$ cat config.mk
export PLATFORM = asap7
export DESIGN_NAME = instr_fetch
export DESIGN_NICKNAME = d
export VERILOG_FILES = /design/src/rtl/cpu_pkg.sv /design/src/rtl/fetch_skid_buf.sv /design/src/rtl/instr_fetch.sv
export SDC_FILE = /design/constraint.sdc
export NUM_CORES = 1
export LEC_CHECK = 0
export BUFFER_PORTS_ARGS = -buffer_cell BUFx2_ASAP7_75t_R
export CAP_MARGIN = 25
export CORE_AREA = 1 1 18.7 18.9
export CORNER = TC
export CTS_CLUSTER_DIAMETER = 10
export DETAILED_ROUTE_END_ITERATION = 10
export DIE_AREA = 0 0 19.7 19.9
export PLACE_DENSITY_LB_ADDON = 0.25
export SLEW_MARGIN = 20
export SYNTH_ARGS = -nofsm -noshare
export SYNTH_HDL_FRONTEND = slang
export SYNTH_SLANG_ARGS = --single-unit
$ cat constraint.sdc
# times in ps, capacitances in fF
create_clock -name clk -period 590 [get_ports clk]
set_clock_uncertainty 5 [all_clocks]
set_input_delay 118 -clock clk [delete_from_list [all_inputs] [get_ports clk]]
set_output_delay 118 -clock clk [all_outputs]
set_load 1 [all_outputs]
$ cat src/rtl/cpu_pkg.sv
`default_nettype none
// ----------------------------------------------------------------------------
// Package  : cpu_pkg
// Purpose  : Shared widths, fetch FSM state type and fetch buffer entry type.
// Revision : 1.0
// ----------------------------------------------------------------------------
package cpu_pkg;

  localparam int unsigned XLEN        = 32;
  localparam int unsigned INSTR_BYTES = 4;

  localparam logic [1:0] c_st_req  = 2'd0;
  localparam logic [1:0] c_st_hold = 2'd1;
  localparam logic [1:0] c_st_drop = 2'd2;

  typedef enum logic [1:0] {
    REQ  = c_st_req,
    HOLD = c_st_hold,
    DROP = c_st_drop
  } fetch_state_t;

  typedef struct packed {
    logic [XLEN-1:0] pc;
    logic [XLEN-1:0] instr;
  } fetch_entry_t;

endpackage
`default_nettype wire

$ cat src/rtl/fetch_skid_buf.sv
`default_nettype none
// ----------------------------------------------------------------------------
// Module   : fetch_skid_buf
// Purpose  : 2-entry valid/ready buffer (output register + skid) for {pc, instr}.
// Revision : 1.0
// ----------------------------------------------------------------------------
module fetch_skid_buf
  import cpu_pkg::*;
(
  input  logic         clk,
  input  logic         rst,
  input  logic         flush_i,
  input  logic         in_valid_i,
  input  fetch_entry_t in_data_i,
  output logic         out_valid_o,
  output fetch_entry_t out_data_o,
  input  logic         out_ready_i
);

  fetch_entry_t out_q, out_d;
  fetch_entry_t skid_q, skid_d;
  logic         out_vld_q, out_vld_d;
  logic         skid_vld_q, skid_vld_d;

  always_comb begin
    out_d      = out_q;
    skid_d     = skid_q;
    out_vld_d  = out_vld_q;
    skid_vld_d = skid_vld_q;
    if (flush_i) begin
      out_vld_d  = 1'b0;
      skid_vld_d = 1'b0;
    end else if (out_vld_q && !out_ready_i) begin
      // Output stalled: the output register holds, a new word lands in skid.
      if (in_valid_i && !skid_vld_q) begin
        skid_d     = in_data_i;
        skid_vld_d = 1'b1;
      end
    end else if (skid_vld_q) begin
      out_d      = skid_q;
      out_vld_d  = 1'b1;
      skid_vld_d = in_valid_i;
      if (in_valid_i) skid_d = in_data_i;
    end else begin
      out_vld_d = in_valid_i;
      if (in_valid_i) out_d = in_data_i;
    end
  end

  always_ff @(posedge clk) begin
    if (rst) begin
      out_q      <= '0;
      skid_q     <= '0;
      out_vld_q  <= 1'b0;
      skid_vld_q <= 1'b0;
    end else begin
      out_q      <= out_d;
      skid_q     <= skid_d;
      out_vld_q  <= out_vld_d;
      skid_vld_q <= skid_vld_d;
    end
  end

  assign out_valid_o = out_vld_q;
  assign out_data_o  = out_q;

endmodule
`default_nettype wire

$ cat src/rtl/instr_fetch.sv
`default_nettype none
// ----------------------------------------------------------------------------
// Module   : instr_fetch
// Purpose  : Sequential instruction fetch, one outstanding request, 2-deep
//            output buffer, redirect flush with in-flight response drop.
// Options  : FETCH_MISALIGN_TRAP_EN adds sticky fetch_fault on misaligned redirect.
// Revision : 1.0
// ----------------------------------------------------------------------------
module instr_fetch
  import cpu_pkg::*;
#(
  parameter logic [XLEN-1:0] RESET_PC = 32'h0000_0000
) (
  input  logic            clk,
  input  logic            rst,
  output logic            imem_req,
  output logic [XLEN-1:0] imem_addr,
  input  logic            imem_ack,
  input  logic [XLEN-1:0] imem_rdata,
  output logic [XLEN-1:0] instr,
  output logic [XLEN-1:0] instr_pc,
  output logic            instr_valid,
  input  logic            instr_ready,
  input  logic            redirect,
`ifdef FETCH_MISALIGN_TRAP_EN
  output logic            fetch_fault,
`endif
  input  logic [XLEN-1:0] redirect_pc
);

  fetch_state_t    state_q, state_d;
  logic [XLEN-1:0] pc_q, pc_d;
  logic [XLEN-1:0] target_q, target_d;
  logic            run_q;
  logic            w_fault;
  logic            w_ack;
  logic            w_push;
  logic [XLEN-1:0] w_rpc;
  fetch_entry_t    w_in_entry;
  fetch_entry_t    w_out_entry;

`ifdef FETCH_MISALIGN_TRAP_EN
  logic fault_q, fault_d;
  assign w_fault     = fault_q;
  assign fetch_fault = fault_q;
`else
  assign w_fault = 1'b0;
`endif

  assign w_rpc     = redirect_pc & ~XLEN'(INSTR_BYTES - 1);
  // DROP keeps requesting even under a fault so the in-flight request completes.
  assign imem_req  = run_q && (((state_q == REQ) && !w_fault) || (state_q == DROP));
  assign imem_addr = pc_q;
  assign w_ack     = imem_ack && imem_req;

  always_comb begin
    state_d  = state_q;
    pc_d     = pc_q;
    target_d = target_q;
    w_push   = 1'b0;
`ifdef FETCH_MISALIGN_TRAP_EN
    fault_d  = fault_q;
`endif
    if (redirect) begin
      if (imem_req && !w_ack) begin
        state_d  = DROP;
        target_d = w_rpc;
      end else begin
        state_d  = REQ;
        pc_d     = w_rpc;
      end
`ifdef FETCH_MISALIGN_TRAP_EN
      fault_d  = |redirect_pc[1:0];
`endif
    end else begin
      case (state_q)
        REQ: begin
          if (w_ack) begin
            w_push = 1'b1;
            pc_d   = pc_q + XLEN'(INSTR_BYTES);
            if (instr_valid && !instr_ready) state_d = HOLD;
          end
        end
        HOLD: begin
          if (instr_ready) state_d = REQ;
        end
        DROP: begin
          if (w_ack) begin
            state_d = REQ;
            pc_d    = target_q;
          end
        end
        default: state_d = REQ;
      endcase
    end
  end

  always_ff @(posedge clk) begin
    if (rst) begin
      state_q  <= REQ;
      pc_q     <= RESET_PC;
      target_q <= RESET_PC;
      run_q    <= 1'b0;
    end else begin
      state_q  <= state_d;
      pc_q     <= pc_d;
      target_q <= target_d;
      run_q    <= 1'b1;
    end
  end

`ifdef FETCH_MISALIGN_TRAP_EN
  always_ff @(posedge clk) begin
    if (rst) fault_q <= 1'b0;
    else     fault_q <= fault_d;
  end
`endif

  assign w_in_entry = '{pc: pc_q, instr: imem_rdata};

  fetch_skid_buf u_skid_buf (
    .clk         (clk),
    .rst         (rst),
    .flush_i     (redirect),
    .in_valid_i  (w_push),
    .in_data_i   (w_in_entry),
    .out_valid_o (instr_valid),
    .out_data_o  (w_out_entry),
    .out_ready_i (instr_ready)
  );

  assign instr    = w_out_entry.instr;
  assign instr_pc = w_out_entry.pc;

endmodule
`default_nettype wire

==> reports/results.ini <==
[setup_path]
slowest_stage = DFFHQNx1
worstPathCellList = NAND2x1 -> INVx1 -> BUFx2
crit_arrival_ps = 314
crit_fanout = 16
max_stage_delay_ps = 101
critical_path.endpoint_type = primary output
reg2reg_from = imem_addr[2]
startpoint_type = register
required_ps = 467
r2r_end = imem_addr[20]
worstSetupPathType = register to primary output
r2r_cells = 5
r2r_setup_slack_ps = 167

[drt]
vias = 10100
wl_um = 3159
first_pass_iters = 4
avgRoutedWirePerCell_um = 2.476
drtAntennaViolNets = 0
drcViolationCount = 0
drt_iter0_drc = 292
routed_via_density = 7.915

[sta]
fmax_mhz = 2288
final.period_utilization_pct = 74.07
tightestPinTransition_ps = 201.4
min_period_ps = 437.0
rsz0062_at_grt = no
finalMaxSlewViolations = 0
relSlewSlack_pct = 37.05
finalHoldViolCount = 0
worst_slack_ps = 153.0
final-setup-viol-count = 0
fin_tns_setup_ps = 0

[die]
die_h_um = 19.90
io_pins = 167
initial_core_util_pct = 44.24
coreArea_um2 = 314.7
die_x_um = 19.70
fp.dieArea_um2 = 392.0
num_rows = 66

[placed_design]
hpwl_um = 2032
gp_congestion = 0.5555
port_buffers = 160
placed_area_um2 = 148.2
dpl_worst_slack_ps = 152.8

[synthesis]
syn_avg_cell_area_um2 = 0.1340
synth-compound-area-share_pct = 33.28
synth_cell_type_count = 35
synthCells = 1039
ys_seq_area_share_pct = 39.59
synth_xor_area_share_pct = 0.5760
yosysWarnings = 1
synth_comb_area_leader = compound AO/OA/AOI/OAI gates
synth-adder-area-share_pct = 0.09426
yosys.area_share.simple_pct = 16.77
synth_area_um2 = 139.2
ys_ff_latch = 189

[clocking]
cts.sinks = 189
cts_hold_buf = 0
cts.clk_slew.worst_paths_ps = 19
cts_buffer_depth = 2
clock_latency_ps = 88
cts_tree = built
h-tree-depth = 4
cts-root-buf = BUFx4
cts_buffers = 17
cts_setup_buffers = 0
cts_resized = 0

[cells_and_area]
antenna_cells = 0
final_cell_mix = 190 x OA211x2, 188 x DFFHQNx1, 159 x BUFx2, 144 x NAND2x1, 123 x INVx1
fin_area_um2 = 155.5
regArea_um2 = 55.14
areaGrowthSynthToFinish_pct = 11.72
multi_input_area_um2 = 70.61
finalNetCount = 1200
layout-drive-gt1-share_pct = 41.35
final_common_cell = OA211x2
fill_cells = 1595

[pwr]
irDropWorstVdd_v = 0.001976
p_per_area_nw_per_um2 = 5503
p_leak_nw = 139.4

[hold_path]
holdPathStages = 1
holdCritPathClass = register to register
hold_end = u_skid_buf.out_data_o[39]
hold_path_startpoint = u_skid_buf.out_data_o[39]

[global_route]
grt_overflow = 0
grt_max_degree = 122
grtUsageTotal_pct = 9.631
grt_pass1_vias = 8975
grt_first_pass_wirelength_um = 4814

[flow_run]
drv_cap = 0

[outcome]
outcome = complete, no violations

power by group:
group / switching, mW / total [mW] / internal, mW / leakage, nW
registers: 0.0166 / 0.413 / 0.396 / 41.9
clock network: 0.162 / 0.345 / 0.183 / 8.90
logic: 0.0516 / 0.0983 / 0.0465 / 88.5
logic make-up after synthesis:
group	after synthesis
AOI/OAI and AO/OA	357
and+or+nand+nor	257
buffers and inverters	229
DFF	189
xor gates and xnor gates	5
adders and majority gates	1
other	1
sequential cells by signal, indices dropped and copies added, names as in the netlist:
register,count
u_skid_buf.out_data_o,62
target_q,30
run_q,1
u_skid_buf.skid_q,62
u_skid_buf.out_valid_o,1
state_q,2
u_skid_buf.skid_vld_q,1
imem_addr,30
critical path: cells and delay by family (launching register included):
kind,cells,cell delay [ps]
flops,1,101
simple gates,1,77
buf+inv,2,42
how the worst max path moves through the flow:
stage | from | endpoint | slack, ps
final | state_q[0] | imem_req | 153
after floorplan | redirect | imem_addr[31] | 246
after global routing | state_q[0] | imem_req | 139
after CTS | state_q[0] | imem_req | 151
after detailed placement | redirect | u_skid_buf.out_data_o[50] | 153
after global placement | redirect | u_skid_buf.out_data_o[50] | 152
Yosys cell counts:
| cell type | n | share of area, % |
|---|---|---|
| NAND3x1 | 1 | 0.12 |
| BUFx3 | 2 | 0.13 |
| OA21x2 | 21 | 1.5 |
| NOR3x1 | 3 | 0.35 |
| OR5x1 | 8 | 0.67 |
| TIELOx1 | 1 | 0.031 |
| MAJx2 | 1 | 0.094 |
| AO22x1 | 1 | 0.094 |
| AO21x1 | 16 | 1.0 |
| AOI211x1 | 69 | 8.7 |
| AO221x1 | 12 | 1.3 |
| AND5x1 | 2 | 0.17 |
| AND3x1 | 7 | 0.44 |
| AND4x1 | 1 | 0.073 |
| AOI21x1 | 13 | 1.1 |
| NAND2x1 | 144 | 9.0 |
| BUFx6f | 2 | 0.21 |
| OA221x2 | 2 | 0.34 |
| DFFHQNx1 | 189 | 40 |
| OR3x1 | 22 | 1.4 |
| XNOR2x2 | 5 | 0.58 |
| AO32x1 | 8 | 0.67 |
| NOR2x1 | 12 | 0.75 |
| OA211x2 | 190 | 16 |
| AOI221x1 | 3 | 0.44 |
| AND2x2 | 4 | 0.25 |
| BUFx12f | 1 | 0.19 |
| OA31x2 | 2 | 0.31 |
| AO31x2 | 3 | 0.50 |
| OAI21x1 | 16 | 1.3 |
| OR4x1 | 18 | 1.3 |
| AO22x2 | 1 | 0.10 |
| INVx1 | 124 | 3.9 |
| OR2x2 | 35 | 2.2 |
| BUFx2 | 100 | 5.2 |
through the flow:
step | hold WS [ps] | util, % | cells | total power, mW
after global routing | 51.21 | 49.43 | 1276 | 0.8758
after global placement | 53.12 | 47.09 | 1240 | 0.5242
after CTS | 51.89 | 49.13 | 1272 | 0.8588
final | 52.85 | 49.43 | 1276 | 0.8559
after detailed placement | 52.79 | 47.09 | 1240 | 0.5245
after floorplan | 51.38 | - | 1042 | 0.4960
cell type report:
class / count / area share (%)
multi-input combinational: 620 / 45.40
timing repair buffer: 175 / 8.915
tie: 4 / 0.1125
clock buffer: 20 / 3.009
clock inverter: 12 / 1.125
inverter: 124 / 3.506
tap: 132 / 2.475
sequential: 189 / 35.46
routing by layer:
metal | vias up | global-route usage (%) | wire length, um
M1 | 3853 | - | -
M2 | 5536 | 24.00 | 1326
M7 | - | 0 | 0
M3 | 614 | 17.97 | 1431
M5 | 0 | 2.408 | 99
M4 | 97 | 2.665 | 302
M6 | 0 | 0 | 0
Power figures use the tool's default switching activity.
